===== config.mk =====
export PLATFORM = asap7
export DESIGN_NAME = snoop_responder
export DESIGN_NICKNAME = d
export VERILOG_FILES = /design/src/rtl/snoop_pkg.sv /design/src/rtl/snoop_tag_array.sv /design/src/rtl/snoop_responder.sv
export SDC_FILE = /design/constraint.sdc
export NUM_CORES = 1
export LEC_CHECK = 0
export CAP_MARGIN = 20
export CORE_ASPECT_RATIO = 0.5
export CORE_MARGIN = 2.5
export CORE_UTILIZATION = 56
export CORNER = TC
export CTS_BUF_LIST = BUFx8_ASAP7_75t_R BUFx16f_ASAP7_75t_R
export CTS_CLUSTER_DIAMETER = 20
export DETAILED_ROUTE_END_ITERATION = 8
export DONT_BUFFER_PORTS = 1
export PLACE_DENSITY = 0.73
export SKIP_LAST_GASP = 1
export SLEW_MARGIN = 20
export SYNTH_ARGS = -nofsm -noshare
export SYNTH_HDL_FRONTEND = slang
export SYNTH_SLANG_ARGS = --single-unit

===== constraint.sdc =====
# times in ps, capacitances in fF
create_clock -name clock -period 540 [get_ports clock]
set_input_delay 54 -clock clock [delete_from_list [all_inputs] [get_ports clock]]
set_output_delay 54 -clock clock [all_outputs]
set_load 2 [all_outputs]

===== src/rtl/snoop_pkg.sv =====
// snoop_pkg: shared definitions for the snooping-bus cache responder.
//   - MSI line state encodings
//   - bus message type codes and probe kinds
//   - bus field layout helpers: {kind, type, addr, data}, from MSB to LSB
//   - responder FSM state type
package snoop_pkg;

  typedef enum logic [1:0] {
    ST_I = 2'b00,
    ST_S = 2'b01,
    ST_M = 2'b10
  } msi_t;

  localparam int unsigned MSG_W  = 2;
  localparam int unsigned KIND_W = 2;

  localparam logic [MSG_W-1:0] MSG_DATA  = 2'b00;
  localparam logic [MSG_W-1:0] MSG_WB    = 2'b01;
  localparam logic [MSG_W-1:0] MSG_INV   = 2'b10;
  localparam logic [MSG_W-1:0] MSG_PROBE = 2'b11;

  localparam logic [KIND_W-1:0] KIND_RD_MISS = 2'b00;
  localparam logic [KIND_W-1:0] KIND_WR_MISS = 2'b01;

  localparam int unsigned BUS_DATA_LSB = 0;

  function automatic int unsigned bus_addr_lsb(input int unsigned data_w);
    return BUS_DATA_LSB + data_w;
  endfunction

  function automatic int unsigned bus_type_lsb(input int unsigned addr_w,
                                               input int unsigned data_w);
    return bus_addr_lsb(data_w) + addr_w;
  endfunction

  function automatic int unsigned bus_kind_lsb(input int unsigned addr_w,
                                               input int unsigned data_w);
    return bus_type_lsb(addr_w, data_w) + MSG_W;
  endfunction

  typedef enum logic [2:0] {
    IDLE,
    LOOKUP,
    RESPOND,
    UPDATE,
    HOLD
  } fsm_t;

endpackage


===== src/rtl/snoop_tag_array.sv =====
// snoop_tag_array: LINES-entry direct-mapped store of {tag, data, MSI state}.
//   clk_i, rst_ni          clock, async active-low clear (all lines I, tag/data 0)
//   rd_idx_i -> rd_*_o     combinational read port
//   we_i, wr_idx_i, wr_*_i synchronous write port
module snoop_tag_array
  import snoop_pkg::*;
#(
  parameter int unsigned LINES  = 4,
  parameter int unsigned IDX_W  = 2,
  parameter int unsigned TAG_W  = 1,
  parameter int unsigned DATA_W = 3
) (
  input  logic              clk_i,
  input  logic              rst_ni,
  input  logic [IDX_W-1:0]  rd_idx_i,
  output logic [TAG_W-1:0]  rd_tag_o,
  output logic [DATA_W-1:0] rd_data_o,
  output msi_t              rd_state_o,
  input  logic              we_i,
  input  logic [IDX_W-1:0]  wr_idx_i,
  input  logic [TAG_W-1:0]  wr_tag_i,
  input  logic [DATA_W-1:0] wr_data_i,
  input  msi_t              wr_state_i
);

  logic [TAG_W-1:0]  tag_q   [LINES];
  logic [DATA_W-1:0] data_q  [LINES];
  msi_t              state_q [LINES];

  always_ff @(posedge clk_i or negedge rst_ni) begin
    if (!rst_ni) begin
      for (int unsigned i = 0; i < LINES; i++) begin
        tag_q[i]   <= '0;
        data_q[i]  <= '0;
        state_q[i] <= ST_I;
      end
    end else if (we_i) begin
      tag_q[wr_idx_i]   <= wr_tag_i;
      data_q[wr_idx_i]  <= wr_data_i;
      state_q[wr_idx_i] <= wr_state_i;
    end
  end

  assign rd_tag_o   = tag_q[rd_idx_i];
  assign rd_data_o  = data_q[rd_idx_i];
  assign rd_state_o = state_q[rd_idx_i];

endmodule


===== src/rtl/snoop_responder.sv =====
// snoop_responder: cache-side end of the snooping bus protocol.
//   clock, clear       rising-edge clock, async active-low reset
//   snoop_en, bus      listen window (rising edge starts one snoop) and bus message
//   shared            addressed block held in S or M
//   bus_out, wb_valid  abort/write-back message offered to the sequencer
//   loc_*              local install/update port (ready/valid)
//   snoop_done         one-cycle pulse when the snoop's state update is applied
// Optional: SNOOP_STATS_EN adds saturating hit_cnt / wb_cnt outputs.
module snoop_responder
  import snoop_pkg::*;
#(
  parameter int unsigned LINES  = 4,
  parameter int unsigned ADDR_W = 3,
  parameter int unsigned DATA_W = 3
) (
  input  logic                                  clock,
  input  logic                                  clear,
  input  logic                                  snoop_en,
  input  logic [KIND_W+MSG_W+ADDR_W+DATA_W-1:0] bus,
  output logic                                  shared,
  output logic [KIND_W+MSG_W+ADDR_W+DATA_W-1:0] bus_out,
  output logic                                  wb_valid,
  input  logic                                  loc_valid,
  output logic                                  loc_ready,
  input  logic [ADDR_W-1:0]                     loc_addr,
  input  logic [DATA_W-1:0]                     loc_data,
  input  logic [1:0]                            loc_state,
  output logic                                  snoop_done
`ifdef SNOOP_STATS_EN
  ,
  output logic [7:0]                            hit_cnt,
  output logic [7:0]                            wb_cnt
`endif
);

  localparam int unsigned BUS_W  = KIND_W + MSG_W + ADDR_W + DATA_W;
  localparam int unsigned IDX_W  = $clog2(LINES);
  localparam int unsigned TAG_W  = ADDR_W - IDX_W;
  localparam int unsigned A_LSB  = bus_addr_lsb(DATA_W);
  localparam int unsigned T_LSB  = bus_type_lsb(ADDR_W, DATA_W);
  localparam int unsigned K_LSB  = bus_kind_lsb(ADDR_W, DATA_W);

  fsm_t              state_q;
  logic              snoop_en_q;
  logic [KIND_W-1:0] kind_q;
  logic [MSG_W-1:0]  type_q;
  logic [ADDR_W-1:0] addr_q;
  logic              hit_q;
  msi_t              lstate_q;
  logic [DATA_W-1:0] ldata_q;
  logic              shared_q;
  logic [BUS_W-1:0]  bus_out_q;
  logic              wb_valid_q;
  logic              done_q;

  logic [TAG_W-1:0]  rd_tag;
  logic [DATA_W-1:0] rd_data;
  msi_t              rd_state;
  logic              we;
  logic [IDX_W-1:0]  wr_idx;
  logic [TAG_W-1:0]  wr_tag;
  logic [DATA_W-1:0] wr_data;
  msi_t              wr_state;

  logic snoop_rise;
  logic is_probe, rd_probe, wr_probe, is_inv, kill, targeted, ignored;

  assign snoop_rise = snoop_en & ~snoop_en_q;

  assign is_probe = (type_q == MSG_PROBE);
  assign rd_probe = is_probe && (kind_q == KIND_RD_MISS);
  assign wr_probe = is_probe && (kind_q == KIND_WR_MISS);
  assign is_inv   = (type_q == MSG_INV);
  assign kill     = wr_probe | is_inv;
  assign targeted = rd_probe | kill;
  // Probes of unknown kind behave as if nothing matched.
  assign ignored  = is_probe & ~(rd_probe | wr_probe);

  // Gated with clear so the local port never looks ready while in reset.
  assign loc_ready = clear && (state_q == IDLE) && !snoop_rise;

  snoop_tag_array #(
    .LINES (LINES),
    .IDX_W (IDX_W),
    .TAG_W (TAG_W),
    .DATA_W(DATA_W)
  ) u_array (
    .clk_i     (clock),
    .rst_ni    (clear),
    .rd_idx_i  (addr_q[IDX_W-1:0]),
    .rd_tag_o  (rd_tag),
    .rd_data_o (rd_data),
    .rd_state_o(rd_state),
    .we_i      (we),
    .wr_idx_i  (wr_idx),
    .wr_tag_i  (wr_tag),
    .wr_data_i (wr_data),
    .wr_state_i(wr_state)
  );

  // Single write port: the snoop update owns it in UPDATE, the local port
  // otherwise (loc_ready is low outside IDLE, so the two never collide).
  always_comb begin
    we       = 1'b0;
    wr_idx   = loc_addr[IDX_W-1:0];
    wr_tag   = loc_addr[ADDR_W-1:IDX_W];
    wr_data  = loc_data;
    wr_state = msi_t'(loc_state);
    if (state_q == UPDATE) begin
      we      = hit_q && targeted;
      wr_idx  = addr_q[IDX_W-1:0];
      wr_tag  = addr_q[ADDR_W-1:IDX_W];
      wr_data = ldata_q;
      if (kill) wr_state = ST_I;
      else      wr_state = (lstate_q == ST_M) ? ST_S : lstate_q;
    end else if (loc_valid && loc_ready) begin
      we = 1'b1;
    end
  end

  always_ff @(posedge clock or negedge clear) begin
    if (!clear) begin
      state_q    <= IDLE;
      snoop_en_q <= 1'b0;
      kind_q     <= '0;
      type_q     <= '0;
      addr_q     <= '0;
      hit_q      <= 1'b0;
      lstate_q   <= ST_I;
      ldata_q    <= '0;
      shared_q   <= 1'b0;
      bus_out_q  <= '0;
      wb_valid_q <= 1'b0;
      done_q     <= 1'b0;
    end else begin
      snoop_en_q <= snoop_en;
      done_q     <= 1'b0;
      case (state_q)
        IDLE: begin
          if (snoop_rise) begin
            kind_q  <= bus[K_LSB +: KIND_W];
            type_q  <= bus[T_LSB +: MSG_W];
            addr_q  <= bus[A_LSB +: ADDR_W];
            state_q <= LOOKUP;
          end
        end
        LOOKUP: begin
          hit_q    <= (rd_state != ST_I) && (rd_tag == addr_q[ADDR_W-1:IDX_W]);
          lstate_q <= rd_state;
          ldata_q  <= rd_data;
          state_q  <= RESPOND;
        end
        RESPOND: begin
          shared_q <= hit_q && !ignored;
          if (hit_q && (lstate_q == ST_M) && targeted) begin
            bus_out_q  <= {{KIND_W{1'b0}}, MSG_WB, addr_q, ldata_q};
            wb_valid_q <= 1'b1;
          end else begin
            bus_out_q  <= '0;
            wb_valid_q <= 1'b0;
          end
          state_q <= UPDATE;
        end
        UPDATE: begin
          done_q  <= 1'b1;
          state_q <= HOLD;
        end
        HOLD: begin
          // shared stays until the next snoop overwrites it.
          if (!snoop_en) begin
            bus_out_q  <= '0;
            wb_valid_q <= 1'b0;
            state_q    <= IDLE;
          end
        end
        default: state_q <= IDLE;
      endcase
    end
  end

  assign shared     = shared_q;
  assign bus_out    = bus_out_q;
  assign wb_valid   = wb_valid_q;
  assign snoop_done = done_q;

`ifdef SNOOP_STATS_EN
  logic [7:0] hit_cnt_q;
  logic [7:0] wb_cnt_q;

  always_ff @(posedge clock or negedge clear) begin
    if (!clear) begin
      hit_cnt_q <= '0;
      wb_cnt_q  <= '0;
    end else if (state_q == UPDATE) begin
      if (hit_q && (hit_cnt_q != '1))      hit_cnt_q <= hit_cnt_q + 8'd1;
      if (wb_valid_q && (wb_cnt_q != '1))  wb_cnt_q  <= wb_cnt_q + 8'd1;
    end
  end

  assign hit_cnt = hit_cnt_q;
  assign wb_cnt  = wb_cnt_q;
`endif

endmodule


===== asap7_excerpts/config.mk =====
# Excerpt of asap7/config.mk
# A value set with ?= is a default, which the design's own settings replace.
export DONT_USE_CELLS          = *x1p*_ASAP7* *xp*_ASAP7*
export DONT_USE_CELLS          += SDF* ICG*
export PLACE_DENSITY ?= 0.60
export MIN_ROUTING_LAYER       ?= M2
export MIN_CLK_ROUTING_LAYER   ?= M4
export MAX_ROUTING_LAYER       ?= M7

===== asap7_excerpts/tech.lef =====
# Excerpt of asap7/lef/asap7_tech_1x_201209.lef
LAYER M2
  TYPE ROUTING ;
  DIRECTION HORIZONTAL ;
  WIDTH 0.018 ;
  PITCH 0.045 0.036 ;
END M2
LAYER M3
  TYPE ROUTING ;
  DIRECTION VERTICAL ;
  PITCH 0.036 ;
  WIDTH 0.018 ;
END M3
LAYER M4
  TYPE ROUTING ;
  DIRECTION HORIZONTAL ;
  PITCH 0.048 ;
  WIDTH 0.024 ;
END M4
LAYER M5
  TYPE ROUTING ;
  DIRECTION VERTICAL ;
  PITCH 0.048 ;
  WIDTH 0.024 ;
END M5
LAYER M6
  TYPE ROUTING ;
  DIRECTION HORIZONTAL ;
  PITCH 0.064 ;
  WIDTH 0.032 ;
END M6
LAYER M7
  TYPE ROUTING ;
  DIRECTION VERTICAL ;
  PITCH 0.064 ;
  WIDTH 0.032 ;
  TYPE ROUTING ;
  DIRECTION VERTICAL ;
END M7
# Excerpt of asap7/lef/asap7sc7p5t_28_R_1x_220121a.lef
SITE asap7sc7p5t
  CLASS CORE ;
  SIZE 0.054 BY 0.270 ;
END asap7sc7p5t

===== asap7_excerpts/setRC.tcl =====
# Excerpt of asap7/setRC.tcl
# Resistance in kohm and capacitance in fF, per um of wire. Final timing uses extracted values instead.
set_layer_rc -layer M2 -resistance 4.62311E-02 -capacitance 1.84542E-01
set_layer_rc -layer M3 -resistance 3.63251E-02 -capacitance 1.53955E-01
set_layer_rc -layer M4 -resistance 2.03083E-02 -capacitance 1.89434E-01
set_layer_rc -layer M5 -resistance 1.93005E-02 -capacitance 1.71593E-01
set_layer_rc -layer M6 -resistance 1.18619E-02 -capacitance 1.76146E-01
set_layer_rc -layer M7 -resistance 1.25311E-02 -capacitance 1.47030E-01
set_wire_rc -signal -resistance 3.23151E-02 -capacitance 1.73323E-01
set_wire_rc -clock -resistance 5.13971E-02 -capacitance 1.44549E-01

===== asap7_excerpts/cells.lib =====
/* Excerpt of the cell library that the flow read, with its values unchanged. It holds, for a
   selection of cell families, the type with the most total area after synthesis of the first run.
   Some cells of the worst setup path after synthesis of the first run are included. Some of that
   path's arcs have their delay table, with only the index points near the path's slews and loads.
   Of an arc's conditions, only those that set its delay on the path are kept. All files have the
   units and conditions of the first. Everything else is left out. */
/* asap7/lib/NLDM/asap7sc7p5t_AO_RVT_TT_nldm_211120.lib.gz */
library (asap7sc7p5t_AO_RVT_TT_nldm_211120) {
  delay_model : table_lookup;
  capacitive_load_unit (1,ff);
  leakage_power_unit : "1pW";
  time_unit : "1ps";
  voltage_unit : "1V";
  input_threshold_pct_fall : 50;
  input_threshold_pct_rise : 50;
  nom_temperature : 25;
  nom_voltage : 0.7;
  output_threshold_pct_fall : 50;
  output_threshold_pct_rise : 50;
  slew_lower_threshold_pct_fall : 10;
  slew_lower_threshold_pct_rise : 10;
  slew_upper_threshold_pct_fall : 90;
  slew_upper_threshold_pct_rise : 90;
  operating_conditions (PVT_0P7V_25C) {
    process : 1;
    temperature : 25;
    voltage : 0.7;
  }
  lu_table_template (delay_template_7x7_x1) {
    variable_1 : input_net_transition;
    variable_2 : total_output_net_capacitance;
  }
  cell (AO222x2_ASAP7_75t_R) {
    area : 0.17496;
    pin (Y) {
      direction : output;
      function : "(A1 * A2) + (B1 * B2) + (C1 * C2)";
      timing () {
        related_pin : "A1";
        timing_sense : positive_unate;
        timing_type : combinational;
        when : "(A2 * B1 * !B2 * C1 * !C2)";
        cell_fall (delay_template_7x7_x1) {
          index_1 ("10, 20, 40");
          index_2 ("1.44, 2.88");
          values ( \
            "43.6523, 48.054", \
            "45.7045, 50.0894", \
            "49.585, 53.9854" \
          );
        }
      }
    }
    pin (A1) {
      direction : input;
      capacitance : 0.547959;
    }
    pin (A2) {
      direction : input;
      capacitance : 0.514666;
    }
    pin (B1) {
      direction : input;
      capacitance : 0.544398;
    }
    pin (B2) {
      direction : input;
      capacitance : 0.499046;
    }
    pin (C1) {
      direction : input;
      capacitance : 0.589144;
    }
    pin (C2) {
      direction : input;
      capacitance : 0.545787;
    }
  }
  cell (AOI21x1_ASAP7_75t_R) {
    area : 0.11664;
    leakage_power () {
      value : 126.959;
    }
    pin (Y) {
      direction : output;
      function : "(!A1 * !B) + (!A2 * !B)";
    }
    pin (A1) {
      direction : input;
      capacitance : 1.11252;
    }
    pin (A2) {
      direction : input;
      capacitance : 0.963289;
    }
    pin (B) {
      direction : input;
      capacitance : 1.13437;
    }
  }
}
/* asap7/lib/NLDM/asap7sc7p5t_INVBUF_RVT_TT_nldm_220122.lib.gz */
library (asap7sc7p5t_INVBUF_RVT_TT_nldm_211120) {
  lu_table_template (delay_template_7x7_x1) {
    variable_1 : input_net_transition;
    variable_2 : total_output_net_capacitance;
  }
  cell (BUFx6f_ASAP7_75t_R) {
    area : 0.1458;
    pin (Y) {
      direction : output;
      function : "A";
      timing () {
        related_pin : "A";
        timing_sense : positive_unate;
        timing_type : combinational;
        cell_fall (delay_template_7x7_x1) {
          index_1 ("10, 20");
          index_2 ("5.76, 11.52, 23.04");
          values ( \
            "19.9362, 23.7036, 30.4251", \
            "23.4789, 27.2467, 33.9522" \
          );
        }
      }
    }
    pin (A) {
      direction : input;
      capacitance : 1.20287;
    }
  }
  cell (INVx1_ASAP7_75t_R) {
    area : 0.04374;
    leakage_power () {
      value : 51.1588;
    }
    pin (Y) {
      direction : output;
      function : "!A";
    }
    pin (A) {
      direction : input;
      capacitance : 0.619928;
    }
  }
}
/* asap7/lib/NLDM/asap7sc7p5t_OA_RVT_TT_nldm_211120.lib.gz */
library (asap7sc7p5t_OA_RVT_TT_nldm_211120) {
  cell (OA211x2_ASAP7_75t_R) {
    area : 0.11664;
    leakage_power () {
      value : 158.446;
    }
    pin (Y) {
      direction : output;
      function : "(A1 * B * C) + (A2 * B * C)";
    }
    pin (A1) {
      direction : input;
      capacitance : 0.488092;
    }
    pin (A2) {
      direction : input;
      capacitance : 0.516908;
    }
    pin (B) {
      direction : input;
      capacitance : 0.393812;
    }
    pin (C) {
      direction : input;
      capacitance : 0.404454;
    }
  }
}
/* asap7/lib/NLDM/asap7sc7p5t_SEQ_RVT_TT_nldm_220123.lib */
library (asap7sc7p5t_SEQ_RVT_TT_nldm_220123) {
  lu_table_template (delay_template_7x7) {
    variable_1 : input_net_transition;
    variable_2 : total_output_net_capacitance;
  }
  cell (DFFASRHQNx1_ASAP7_75t_R) {
    area : 0.37908;
    leakage_power () {
      value : 288.555;
    }
    pin (QN) {
      direction : output;
      function : "IQN";
      timing () {
        related_pin : "CLK";
        timing_sense : non_unate;
        timing_type : rising_edge;
        cell_fall (delay_template_7x7) {
          index_1 ("5, 10");
          index_2 ("2.88, 5.76");
          values ( \
            "67.2161, 80.6453", \
            "68.9454, 82.3745" \
          );
        }
      }
    }
    pin (CLK) {
      direction : input;
      capacitance : 0.462899;
    }
    pin (D) {
      direction : input;
      capacitance : 0.561679;
    }
    pin (RESETN) {
      direction : input;
      capacitance : 0.73979;
    }
    pin (SETN) {
      direction : input;
      capacitance : 1.07945;
    }
    ff (IQN,IQNN) {
      clear : "!SETN";
      clocked_on : "CLK";
      next_state : "!D";
      preset : "!RESETN";
    }
  }
}
/* asap7/lib/NLDM/asap7sc7p5t_SIMPLE_RVT_TT_nldm_211120.lib.gz */
library (asap7sc7p5t_SIMPLE_RVT_TT_nldm_211120) {
  lu_table_template (delay_template_7x7_x1) {
    variable_1 : input_net_transition;
    variable_2 : total_output_net_capacitance;
  }
  cell (AND2x4_ASAP7_75t_R) {
    area : 0.1458;
    pin (Y) {
      direction : output;
      function : "(A * B)";
      timing () {
        related_pin : "B";
        timing_sense : positive_unate;
        timing_type : combinational;
        cell_fall (delay_template_7x7_x1) {
          index_1 ("5, 10, 20");
          index_2 ("2.88, 5.76");
          values ( \
            "18.3162, 21.3482", \
            "19.9531, 23.0185", \
            "23.5853, 26.6441" \
          );
        }
      }
    }
    pin (A) {
      direction : input;
      capacitance : 1.02282;
    }
    pin (B) {
      direction : input;
      capacitance : 0.986417;
    }
  }
  cell (AND3x1_ASAP7_75t_R) {
    area : 0.08748;
    leakage_power () {
      value : 100.76;
    }
    pin (Y) {
      direction : output;
      function : "(A * B * C)";
    }
    pin (A) {
      direction : input;
      capacitance : 0.589755;
    }
    pin (B) {
      direction : input;
      capacitance : 0.553015;
    }
    pin (C) {
      direction : input;
      capacitance : 0.55229;
    }
  }
  cell (OR2x2_ASAP7_75t_R) {
    area : 0.08748;
    pin (Y) {
      direction : output;
      function : "(A) + (B)";
      timing () {
        related_pin : "B";
        timing_sense : positive_unate;
        timing_type : combinational;
        cell_fall (delay_template_7x7_x1) {
          index_1 ("20, 40, 80");
          index_2 ("1.44, 2.88, 5.76");
          values ( \
            "27.3217, 30.7461, 36.4453", \
            "33.2661, 36.7419, 42.4701", \
            "41.655, 45.286, 51.1951" \
          );
        }
      }
    }
    pin (A) {
      direction : input;
      capacitance : 0.506717;
    }
    pin (B) {
      direction : input;
      capacitance : 0.520764;
    }
  }
  cell (OR5x1_ASAP7_75t_R) {
    area : 0.11664;
    pin (Y) {
      direction : output;
      function : "(A) + (B) + (C) + (D) + (E)";
      timing () {
        related_pin : "E";
        timing_sense : positive_unate;
        timing_type : combinational;
        cell_fall (delay_template_7x7_x1) {
          index_1 ("10, 20, 40");
          index_2 ("1.44, 2.88");
          values ( \
            "51.051, 58.3369", \
            "52.9409, 60.2208", \
            "56.1852, 63.4548" \
          );
        }
      }
    }
    pin (A) {
      direction : input;
      capacitance : 0.516661;
    }
    pin (B) {
      direction : input;
      capacitance : 0.469667;
    }
    pin (C) {
      direction : input;
      capacitance : 0.468006;
    }
    pin (D) {
      direction : input;
      capacitance : 0.468636;
    }
    pin (E) {
      direction : input;
      capacitance : 0.505944;
    }
  }
}

Word level (Yosys, flattened, before mapping)
Cells that the tools add are included.
{"block": "totals", "regBits": 54, "in_bits": 22, "out_inout_bits": 14, "wordCells": 103}
{"block": "classes", "magnitude_cmp": 3, "eq_ne": 11, "n_mux": 36, "bitwise": 9, "n_reduce_logical": 20}
{"cell": "$pmux W10 S2", "count": 1}
{"cell": "$mux W3", "count": 6}
{"cell": "$pmux W3 S5", "count": 1}
{"cell": "$mux W2", "count": 7}
{"cell": "$bwmux W12", "count": 1}
{"cell": "$logic_and A1 B1 Y1", "count": 11}
{"cell": "$mux W10", "count": 1}
{"cell": "$mux W1", "count": 9}
{"cell": "$bwmux W8", "count": 1}
{"cell": "$mux W7", "count": 1}
{"cell": "$bmux W3 S2", "count": 1}
{"cell": "$demux W3 S2", "count": 1}
{"cell": "$eq A2 B2 Y1 const B", "count": 3}
{"cell": "$eq A3 B2 Y1 const B", "count": 2}
{"cell": "$ge A3 B3 Y1 const B", "count": 2}
{"cell": "$not A2 Y3", "count": 2}
{"cell": "$reduce_and A2 Y1", "count": 3}
{"cell": "$bmux W2 S2", "count": 1}
{"cell": "$bwmux W4", "count": 1}
{"cell": "$demux W2 S2", "count": 1}
{"cell": "$ne A2 B2 Y1 const B", "count": 2}
{"cell": "$reduce_bool A2 Y1", "count": 2}
{"cell": "$eq A3 B1 Y1 const B", "count": 1}
{"cell": "$eq A3 B3 Y1 const B", "count": 1}
{"cell": "other kinds (12)", "count": 17}

Depth between registers and ports, before layout
Gate-level depths: netlist of the first run.
{"block": "logic_depth", "ltp_word": 8, "mapped_depth": 8}

Cells and area by module
A second synthesis of the first run with hierarchy kept.
{"block": "hier_totals", "cells_unflattened": 280, "area_unflattened_um2": 39.876}
{"module": "snoop_responder", "instances": 1, "cells_per_inst": 142, "area_per_inst_um2": 20.339}
{"module": "snoop_tag_array", "instances": 1, "cells_per_inst": 138, "area_per_inst_um2": 19.537}

Worst setup path before layout of the first run
No wires, ideal clock.
{"block": "synth_timing", "path_kind": "reg2reg", "from": "reg type_q[1]", "to": "reg u_array.tag_q[0] in the netlist's numbering", "setup_time_ps": 28.6, "t_arrival_ps": 260.0, "t_required_ps": 511.4, "slack_ps": 251.4, "path_stages_with_launch": 7, "path_cell_list": "DFFASRHQNx1 -> OR2x2 -> OR5x1 -> AO222x2 -> BUFx6f -> AND2x4 -> AOI21x1"}
{"block": "synth_via", "elab_chain_len": 6, "elab_cells_between_ends": 8, "cone_classes": "2 x eq/ne; 1 x mux; 2 x bitwise; 3 x reduce/logical"}
{"item": "start: declaration", "line": "snoop_responder.sv:46", "rtl": "logic [MSG_W-1:0] type_q;"}
{"item": "start signal: assignment", "line": "snoop_responder.sv:142", "rtl": "type_q <= bus[T_LSB +: MSG_W];"}
{"item": "$eq A2 B2 Y1", "line": "snoop_responder.sv:70", "rtl": "assign is_probe = (type_q == MSG_PROBE);"}
{"item": "$logic_and A1 B1 Y1", "line": "snoop_responder.sv:72", "rtl": "assign wr_probe = is_probe && (kind_q == KIND_WR_MISS);"}
{"item": "$or A1 B1 Y1", "line": "snoop_responder.sv:74", "rtl": "assign kill = wr_probe | is_inv;"}
{"item": "$or A1 B1 Y1 *", "line": "snoop_responder.sv:75", "rtl": "assign targeted = rd_probe | kill;"}
{"item": "$logic_and A1 B1 Y1 *", "line": "snoop_responder.sv:110", "rtl": "we = hit_q && targeted;"}
{"item": "$mux W1 *", "line": "snoop_responder.sv:109", "rtl": "if (state_q == UPDATE) begin"}
{"item": "end signal: indexed assignment", "line": "snoop_tag_array.sv:38", "rtl": "tag_q[wr_idx_i] <= wr_tag_i;"}
{"item": "end: declaration", "line": "snoop_tag_array.sv:26", "rtl": "logic [TAG_W-1:0] tag_q [LINES];"}
Mark *: on every way between the ends. The rest lies on a longest branch, timed or not.
A chain may end at the register's enable or synchronous reset.

Worst setup path after layout of the first run
{"block": "layout_timing", "from": "reg state_q[2]", "to": "reg u_array.state_q[7] in the netlist's numbering"}
{"block": "layout_via", "elab_chain_len": 8, "elab_cells_between_ends": 16, "cone_classes": "2 x order compare; 1 x eq/ne; 7 x mux; 1 x bitwise; 5 x reduce/logical"}
{"item": "start: declaration", "line": "snoop_responder.sv:43", "rtl": "fsm_t state_q;"}
{"item": "start signal: assignment", "line": "snoop_responder.sv:123", "rtl": "state_q <= IDLE;"}
{"item": "start signal: assignment", "line": "snoop_responder.sv:144", "rtl": "state_q <= LOOKUP;"}
{"item": "start signal: assignment", "line": "snoop_responder.sv:151", "rtl": "state_q <= RESPOND;"}
{"item": "$eq A3 B2 Y1", "line": "snoop_responder.sv:109"}
{"item": "$mux W2", "line": "snoop_responder.sv:109"}
{"item": "$not A2 Y3 (not written as such)", "line": "snoop_tag_array.sv:40", "rtl": "state_q[wr_idx_i] <= wr_state_i;"}
{"item": "$ge A3 B3 Y1 (not written as such) or $lt A3 B1 Y1 (tied branches)", "line": "snoop_tag_array.sv:40"}
{"item": "$logic_and A1 B1 Y1 (not written as such)", "line": "snoop_tag_array.sv:40"}
{"item": "$mux W2 (not written as such)", "line": "snoop_tag_array.sv:40"}
{"item": "$demux W2 S2", "line": "snoop_tag_array.sv:40"}
{"item": "$bwmux W8", "line": "snoop_tag_array.sv:40"}
{"item": "end signal: indexed assignment", "line": "snoop_tag_array.sv:40"}
{"item": "end: declaration", "line": "snoop_tag_array.sv:28", "rtl": "msi_t state_q [LINES];"}
Several ways; a longest one is shown, not always the timed one.

Cells and area after synthesis of the first run, for the excerpt's cell types
{"cell_type": "DFFASRHQNx1", "count": 50, "area_um2": 18.954}
{"cell_type": "AOI21x1", "count": 20, "area_um2": 2.333}
{"cell_type": "INVx1", "count": 40, "area_um2": 1.750}
{"cell_type": "OA211x2", "count": 15, "area_um2": 1.750}
{"cell_type": "AND3x1", "count": 18, "area_um2": 1.575}
{"cell_type": "AND2x4", "count": 4, "area_um2": 0.583}
{"cell_type": "BUFx6f", "count": 3, "area_um2": 0.437}
{"cell_type": "AO222x2", "count": 1, "area_um2": 0.175}
{"cell_type": "OR2x2", "count": 2, "area_um2": 0.175}
{"cell_type": "OR5x1", "count": 1, "area_um2": 0.117}
{"cell_type": "other types (22)", "count": 122, "area_um2": 11.897}
{"cell_type": "total", "count": 276, "area_um2": 39.745}

Cell delays on the worst setup path before layout of the first run
No wires, ideal clock.
{"block": "synth_launch", "path_kind": "reg2reg", "launch_clk_at_ps": 0.0}
{"cell_type": "DFFASRHQNx1", "arc": "CLK to QN", "edges": "rise to fall", "input_slew_ps": 0.0, "fanout": 6, "output_load_fF": 4.10, "arc_delay_ps": 71.2}
{"cell_type": "OR2x2", "arc": "B to Y", "edges": "fall to fall", "input_slew_ps": 45.9, "fanout": 2, "output_load_fF": 1.06, "arc_delay_ps": 33.6}
{"cell_type": "OR5x1", "arc": "E to Y", "edges": "fall to fall", "input_slew_ps": 11.1, "fanout": 3, "output_load_fF": 2.48, "arc_delay_ps": 56.5}
{"cell_type": "AO222x2", "arc": "A1 to Y", "edges": "fall to fall", "input_slew_ps": 29.0, "fanout": 1, "output_load_fF": 1.20, "arc_delay_ps": 46.7}
{"cell_type": "BUFx6f", "arc": "A to Y", "edges": "fall to fall", "input_slew_ps": 14.9, "fanout": 8, "output_load_fF": 7.07, "arc_delay_ps": 22.5}
{"cell_type": "AND2x4", "arc": "B to Y", "edges": "fall to fall", "input_slew_ps": 12.8, "fanout": 1, "output_load_fF": 1.13, "arc_delay_ps": 19.1}
{"cell_type": "AOI21x1", "arc": "B to Y", "edges": "fall to rise", "input_slew_ps": 7.4, "fanout": 1, "output_load_fF": 0.56, "arc_delay_ps": 10.3}
{"block": "synth_path_end", "t_arrival_ps": 260.0, "t_required_ps": 511.4, "slack_ps": 251.4}

==> results of run 1 <==
## repair_timing
item / in CTS / in global routing
setup endpoints to repair: 0 / 0
resized for setup: 0 / 0
hold buffers: 2 / 0
setup buffers: 0 / 0
hold endpoints to repair: 51 / 0
## state kept, by name (all words and copies together) (netlist names)
register / flops
addr_q: 3
bus_out: 7
hit_q: 1
kind_q: 2
ldata_q: 3
lstate_q: 2
shared: 1
snoop_done: 1
snoop_en_q: 1
state_q: 3
type_q: 2
u_array.data_q: 12
u_array.state_q: 8
u_array.tag_q: 4
## logic make-up after synthesis
group                     synth area share, %
buffers and inverters                    8.55
AOI/OAI and AO/OA                        24.5
xor gates and xnor gates                0.404
and+or+nand+nor                          18.7
DFF                                      47.7
other                                   0.220
## worst max path at each step
stage | from | endpoint | slack, ps | cells past startpoint
2_1_floorplan | type_q[1] | u_array.tag_q[0] | 251 | 6
3_3_place_gp | state_q[2] | u_array.state_q[7] | 196 | 5
3_5_place_dp | state_q[2] | u_array.state_q[7] | 194 | 5
4_1_cts | state_q[2] | u_array.state_q[7] | 190 | 5
5_1_grt | state_q[2] | u_array.state_q[7] | 176 | 5
6_report | state_q[2] | u_array.state_q[7] | 186 | 5
## worst reg2reg max path, stage delays in order (launching register included)
cell	delay (ps)
DFFASRHQNx1	98
INVx3	35
OR4x1	56
OA211x2	64
NAND2x1	49
OA21x2	35
## report_power, final
group / total [W] / switching, W / internal, W
combinational: 0.000205 / 0.0000999 / 0.000105
sequential: 0.000230 / 0.0000619 / 0.000168
clock: 0.0000689 / 0.0000356 / 0.0000334
## layout by cell type (no fill, tap or decap), drive strengths merged, types with 6 or more instances in the layout
master / count
BUF: 7
TIEHI: 50
OA211: 15
INV: 44
OAI22: 6
NAND2: 17
AOI21: 20
AND2: 11
OR3: 8
OR4: 7
DFFASRHQN: 50
NOR2: 10
AO21: 21
OA21: 15
AND3: 18
## per-layer routing
metal  part of all wire (%)  vias to the layer above
M7                        0                        -
M4                       13                       26
M3                       41                      202
M6                        0                        0
M5                      5.3                        0
M1                        -                      965
M2                       41                     1429
## cell usage after synthesis
master	count	area, um^2
AOI21x1	20	2.33
AO31x2	2	0.467
AND3x1	18	1.57
BUFx2	12	0.875
AND5x1	1	0.117
XOR2x2	1	0.160
AOI221x1	1	0.204
BUFx3	3	0.262
AND2x2	7	0.612
OR4x1	7	0.714
OAI21x1	2	0.233
NAND2x1	17	1.49
DFFASRHQNx1	50	19.0
TIELOx1	1	0.0437
OR3x1	8	0.700
OA211x2	15	1.75
OAI22x1	6	0.875
INVx1	40	1.75
AND2x4	4	0.583
OA21x2	15	1.53
OR5x1	1	0.117
NAND3x1	1	0.160
AO21x1	21	1.84
AO222x2	1	0.175
TIEHIx1	1	0.0437
INVx3	1	0.0729
BUFx6f	3	0.437
AND4x1	3	0.306
AOI211x1	1	0.175
NOR2x1	10	0.875
OR2x2	2	0.175
AOI22x1	1	0.146
## per-stage QoR
stage / setup WS [ps] / cell area (um^2)
after floorplan: 251 / 42.0
after global placement: 196 / 41.6
after detailed placement: 194 / 41.6
after CTS: 190 / 42.8
after global routing: 176 / 42.8
final: 186 / 42.8
## layout make-up
cell class	count	area, um^2	share of cell area, %
inverters	41	1.82	4.25
multi-input cells	165	17.3	40.4
clock inverters	3	0.190	0.442
clock buffers	5	0.875	2.04
flip-flops and latches	50	19.0	44.2
well taps	42	1.22	2.86
repair buffers	2	0.146	0.340
tie cells	53	2.32	5.41
==> impl_metrics.tcl, run 1 <==
set metrics [dict create \
    status "finished clean" \
    tightest_slew_ps 220 \
    totalWireLength_um 758 \
    cp_max_fo 14 \
    dieHeight_um 11.0 \
    tns_ps 0 \
    place_congestion 0.558 \
    n_fill_cell 359 \
    cts_tree "built" \
    reg2reg_to "u_array.state_q[7]" \
    dp_hpwl_um 566 \
    skew_ps 2.76 \
    m3WireLength_um 307 \
    track_usage_pct 4.97 \
    synthCells 276 \
    gr-usage-m3_pct 7.99 \
    grt_max_degree 51 \
    fin_crit_sh_pct 65.5 \
    drt_iter0_drc 122 \
    root_buffer "BUFx8" \
    io_pins 36 \
    wl_m2_um 312 \
    grt-busiest-layer "M2" \
    critPathKind "flop to flop" \
    n_antenna_cell 0 \
    utilization_pct 63.9 \
    synth_cell_types 32 \
    synth.avg_cell_area_um2 0.144 \
    wl_m4_um 97 \
    syn-cell-area_um2 39.7 \
    initial_core_util_pct 59.3 \
    path_buf_inv 1 \
    hold_depth 1 \
    use_m2_pct 12.8 \
    max_freq_mhz 2830 \
    hold_ws_ps 7.28 \
    post_drt_wl_per_cell_um 2.10 \
    maxSlewViolCount 0 \
    ant_nets 0 \
    vias 2622 \
    crit_arrival_ps 386 \
    required_ps 572 \
    cts_max_path_buffers 2 \
    maxCapViolCount 0 \
    setup-violations-final 0 \
    hold_viol 0 \
    numCtsBuffers 5 \
    grt_pass1_vias 2278 \
    crit_path_cell_trace "INVx3 > OR4x1 > OA211x2 > NAND2x1 > OA21x2" \
    startpoint_type "flop" \
    rsz0062_at_grt "false" \
    hp-class "input port to flop" \
    irDropWorstVdd_v 0.00362 \
    firstDrtPassIters 3 \
    drc_errors 0 \
    critPathMaxStageDelay_ps 98 \
    min-delay-start "snoop_en" \
    cts.htree.levels 2 \
    end_kind "flop" \
    ys_seq_area_share_pct 47.7 \
    clk_pin_slew_ps 18 \
    grt_pass1_wl_um 1200 \
    instances_no_fill 361 \
    relSlewSlack_pct 31.1 \
    worst_path_dominant_cell_family "simple AND/OR/NAND/NOR gates" \
    clock_latency_ps 49 \
    timing.rr.start "state_q[2]" \
    drive_above_1_share_pct 18.2 \
    overflow 0 \
    use_m4_pct 2.00 \
    die_w_um 16.9 \
    clkSinkCount 50 \
    syn_to_final_growth_pct 7.78 \
    totalPowerFinal_w 0.000505 \
    fin_nets 340 \
    core_um2 67.1 \
    fin_crit_ps 354 \
    fp-row-count 21 \
    numPortBuffers 0 \
    ys_ff_latch 50 \
    placed_cells 351 \
    ys_warn_count 1 \
    power.leakage_nw 26.6 \
    crit_path_top_delay_cell "DFFASRHQNx1" \
    power.density_nw_per_um2 11800 \
    reg2regPathDepth 5 \
    vias_per_cell 7.26 \
    r2r_slack_ps 186 \
    worstHoldEndpoint "snoop_en_q" \
    dieArea_um2 185 \
]
Note: power is estimated with default switching activity, not from simulation.
==> inputs of run 2 (changes only) <==
==> constraint.sdc (replaced) <==
# times in ps, capacitances in fF
create_clock -name clock -period 360 [get_ports clock]
set_input_delay 36 -clock clock [delete_from_list [all_inputs] [get_ports clock]]
set_output_delay 36 -clock clock [all_outputs]
set_load 2 [all_outputs]
==> impl_metrics.tcl, run 2 (same netlist as run 1, synthesis figures left out) <==
set metrics [dict create \
    maxSlewViolCount 0 \
    drt_iter0_drc 84 \
    required_ps 393 \
    initial_core_util_pct 59.3 \
    relSlewSlack_pct 29.2 \
    die_w_um 16.9 \
    dieHeight_um 11.0 \
    n_antenna_cell 0 \
    skew_ps 3.32 \
    track_usage_pct 5.17 \
    cp_max_fo 14 \
    tns_ps 0 \
    critPathMaxStageDelay_ps 86 \
    path_buf_inv 1 \
    grt_pass1_wl_um 1250 \
    hold_viol 0 \
    dieArea_um2 185 \
    crit_path_cell_trace "INVx1 > AO31x2 > OA211x2 > NAND2x1 > OA21x2" \
    syn_to_final_growth_pct 11.4 \
    pre_cts_ws_ps 47.2 \
    numCtsBuffers 5 \
    grt_pass1_vias 2419 \
    setup-violations-final 0 \
    cts_max_path_buffers 2 \
    rsz0062_at_grt "false" \
    fp-row-count 21 \
    final_cell_mix "DFFASRHQNx1 (50), TIEHIx1 (50), INVx1 (40)" \
    power.leakage_nw 28.4 \
    cts_tree "built" \
    max_freq_mhz 3110 \
    clock_latency_ps 50 \
    crit_path_top_delay_cell "DFFASRHQNx1" \
    vias 2743 \
    maxCapViolCount 0 \
    post_drt_wl_per_cell_um 2.10 \
    place_congestion 0.566 \
    fin_crit_ps 321 \
    setup_ws_ps 38.6 \
    grt_max_degree 51 \
    hp-class "input port to flop" \
    io_pins 36 \
    numPortBuffers 0 \
    drc_errors 0 \
    startpoint_type "flop" \
    fin_nets 354 \
    irDropWorstVdd_v 0.00560 \
    worst_path_dominant_cell_family "compound AO/OA/AOI/OAI gates" \
    regMostFlops "u_array.data_q" \
    fin_crit_sh_pct 89.3 \
    vias_per_cell 7.31 \
    crit_arrival_ps 354 \
    critPathKind "flop to flop" \
    root_buffer "BUFx8" \
    status "finished clean" \
    end_kind "flop" \
    ant_nets 0 \
    clkSinkCount 50 \
    core_um2 67.1 \
    totalWireLength_um 787 \
    post_cts_resized 0 \
    cts.htree.levels 2 \
    dp_hpwl_um 586 \
    clk_pin_slew_ps 19 \
    drive_above_1_share_pct 21.6 \
    firstDrtPassIters 4 \
    power.density_nw_per_um2 18000 \
    tightest_slew_ps 226 \
    overflow 0 \
    largest_reg_flops 12 \
]
run 2: changes by cell type in the layout (fill, tap and decap cells not counted):
| cell | delta |
|---|---|
| INVx3 | -1 |
| BUFx2 | +8 |
| INVx2 | -2 |
| BUFx3 | +6 |
| BUFx8 | +3 |
run 2: path summary, 6_finish.rpt:
path / from / endpoint / slack [ps] / cells past startpoint
worst min register to register: u_array.data_q[4] / u_array.data_q[4] / 57 / 1
worst min-delay path: snoop_en / snoop_en_q / 6 / 2
min in group asynchronous: clear / kind_q[0] / 26 / 1
max in group asynchronous: clear / u_array.data_q[2] / 288 / 1
worst max register to register: state_q[1] / u_array.state_q[7] / 39 / 5
worst max-delay path: state_q[1] / u_array.state_q[7] / 39 / 5
run 2: layer usage:
metal | up-vias | global-route usage, % | wire (um)
M1 | 993 | - | -
M2 | 1501 | 12.6 | 304
M3 | 213 | 8.54 | 324
M4 | 36 | 2.38 | 112
M5 | 0 | 1.99 | 45
M6 | 0 | 0 | 0
M7 | - | 0 | 0
run 2: repair_timing:
action	4_1_cts	5_1_grt
setup buffers	0	0
hold endpoints to repair	58	0
hold buffers	10	0
run 2: power by group:
part           switching, W  internal (W)
clock network     0.0000521     0.0000752
registers         0.0000637      0.000253
logic              0.000185      0.000169
total              0.000301      0.000497
run 2: area by class of cell:
cell class,instances,area (um^2)
Tie cell,53,2.32
Timing Repair Buffer,16,1.25
Inverter,41,1.82
Sequential cell,50,19.0
Tap cell,42,1.22
Clock buffer,8,1.40
Multi-Input combinational cell,165,17.3
Fill cell,361,22.8
run 2: per-stage QoR:
stage / hold WS, ps / instance area (um^2) / power [W] / util (%) / std cells
floorplan: 14.8 / 42.0 / 0.000635 / - / 327
global placement: 16.3 / 42.2 / 0.000662 / 62.9 / 357
detailed placement: 16.3 / 42.2 / 0.000668 / 62.9 / 357
CTS: 5.03 / 44.3 / 0.000799 / 66.0 / 375
global route: 4.43 / 44.3 / 0.000828 / 66.0 / 375
finish: 5.71 / 44.3 / 0.000798 / 66.0 / 375
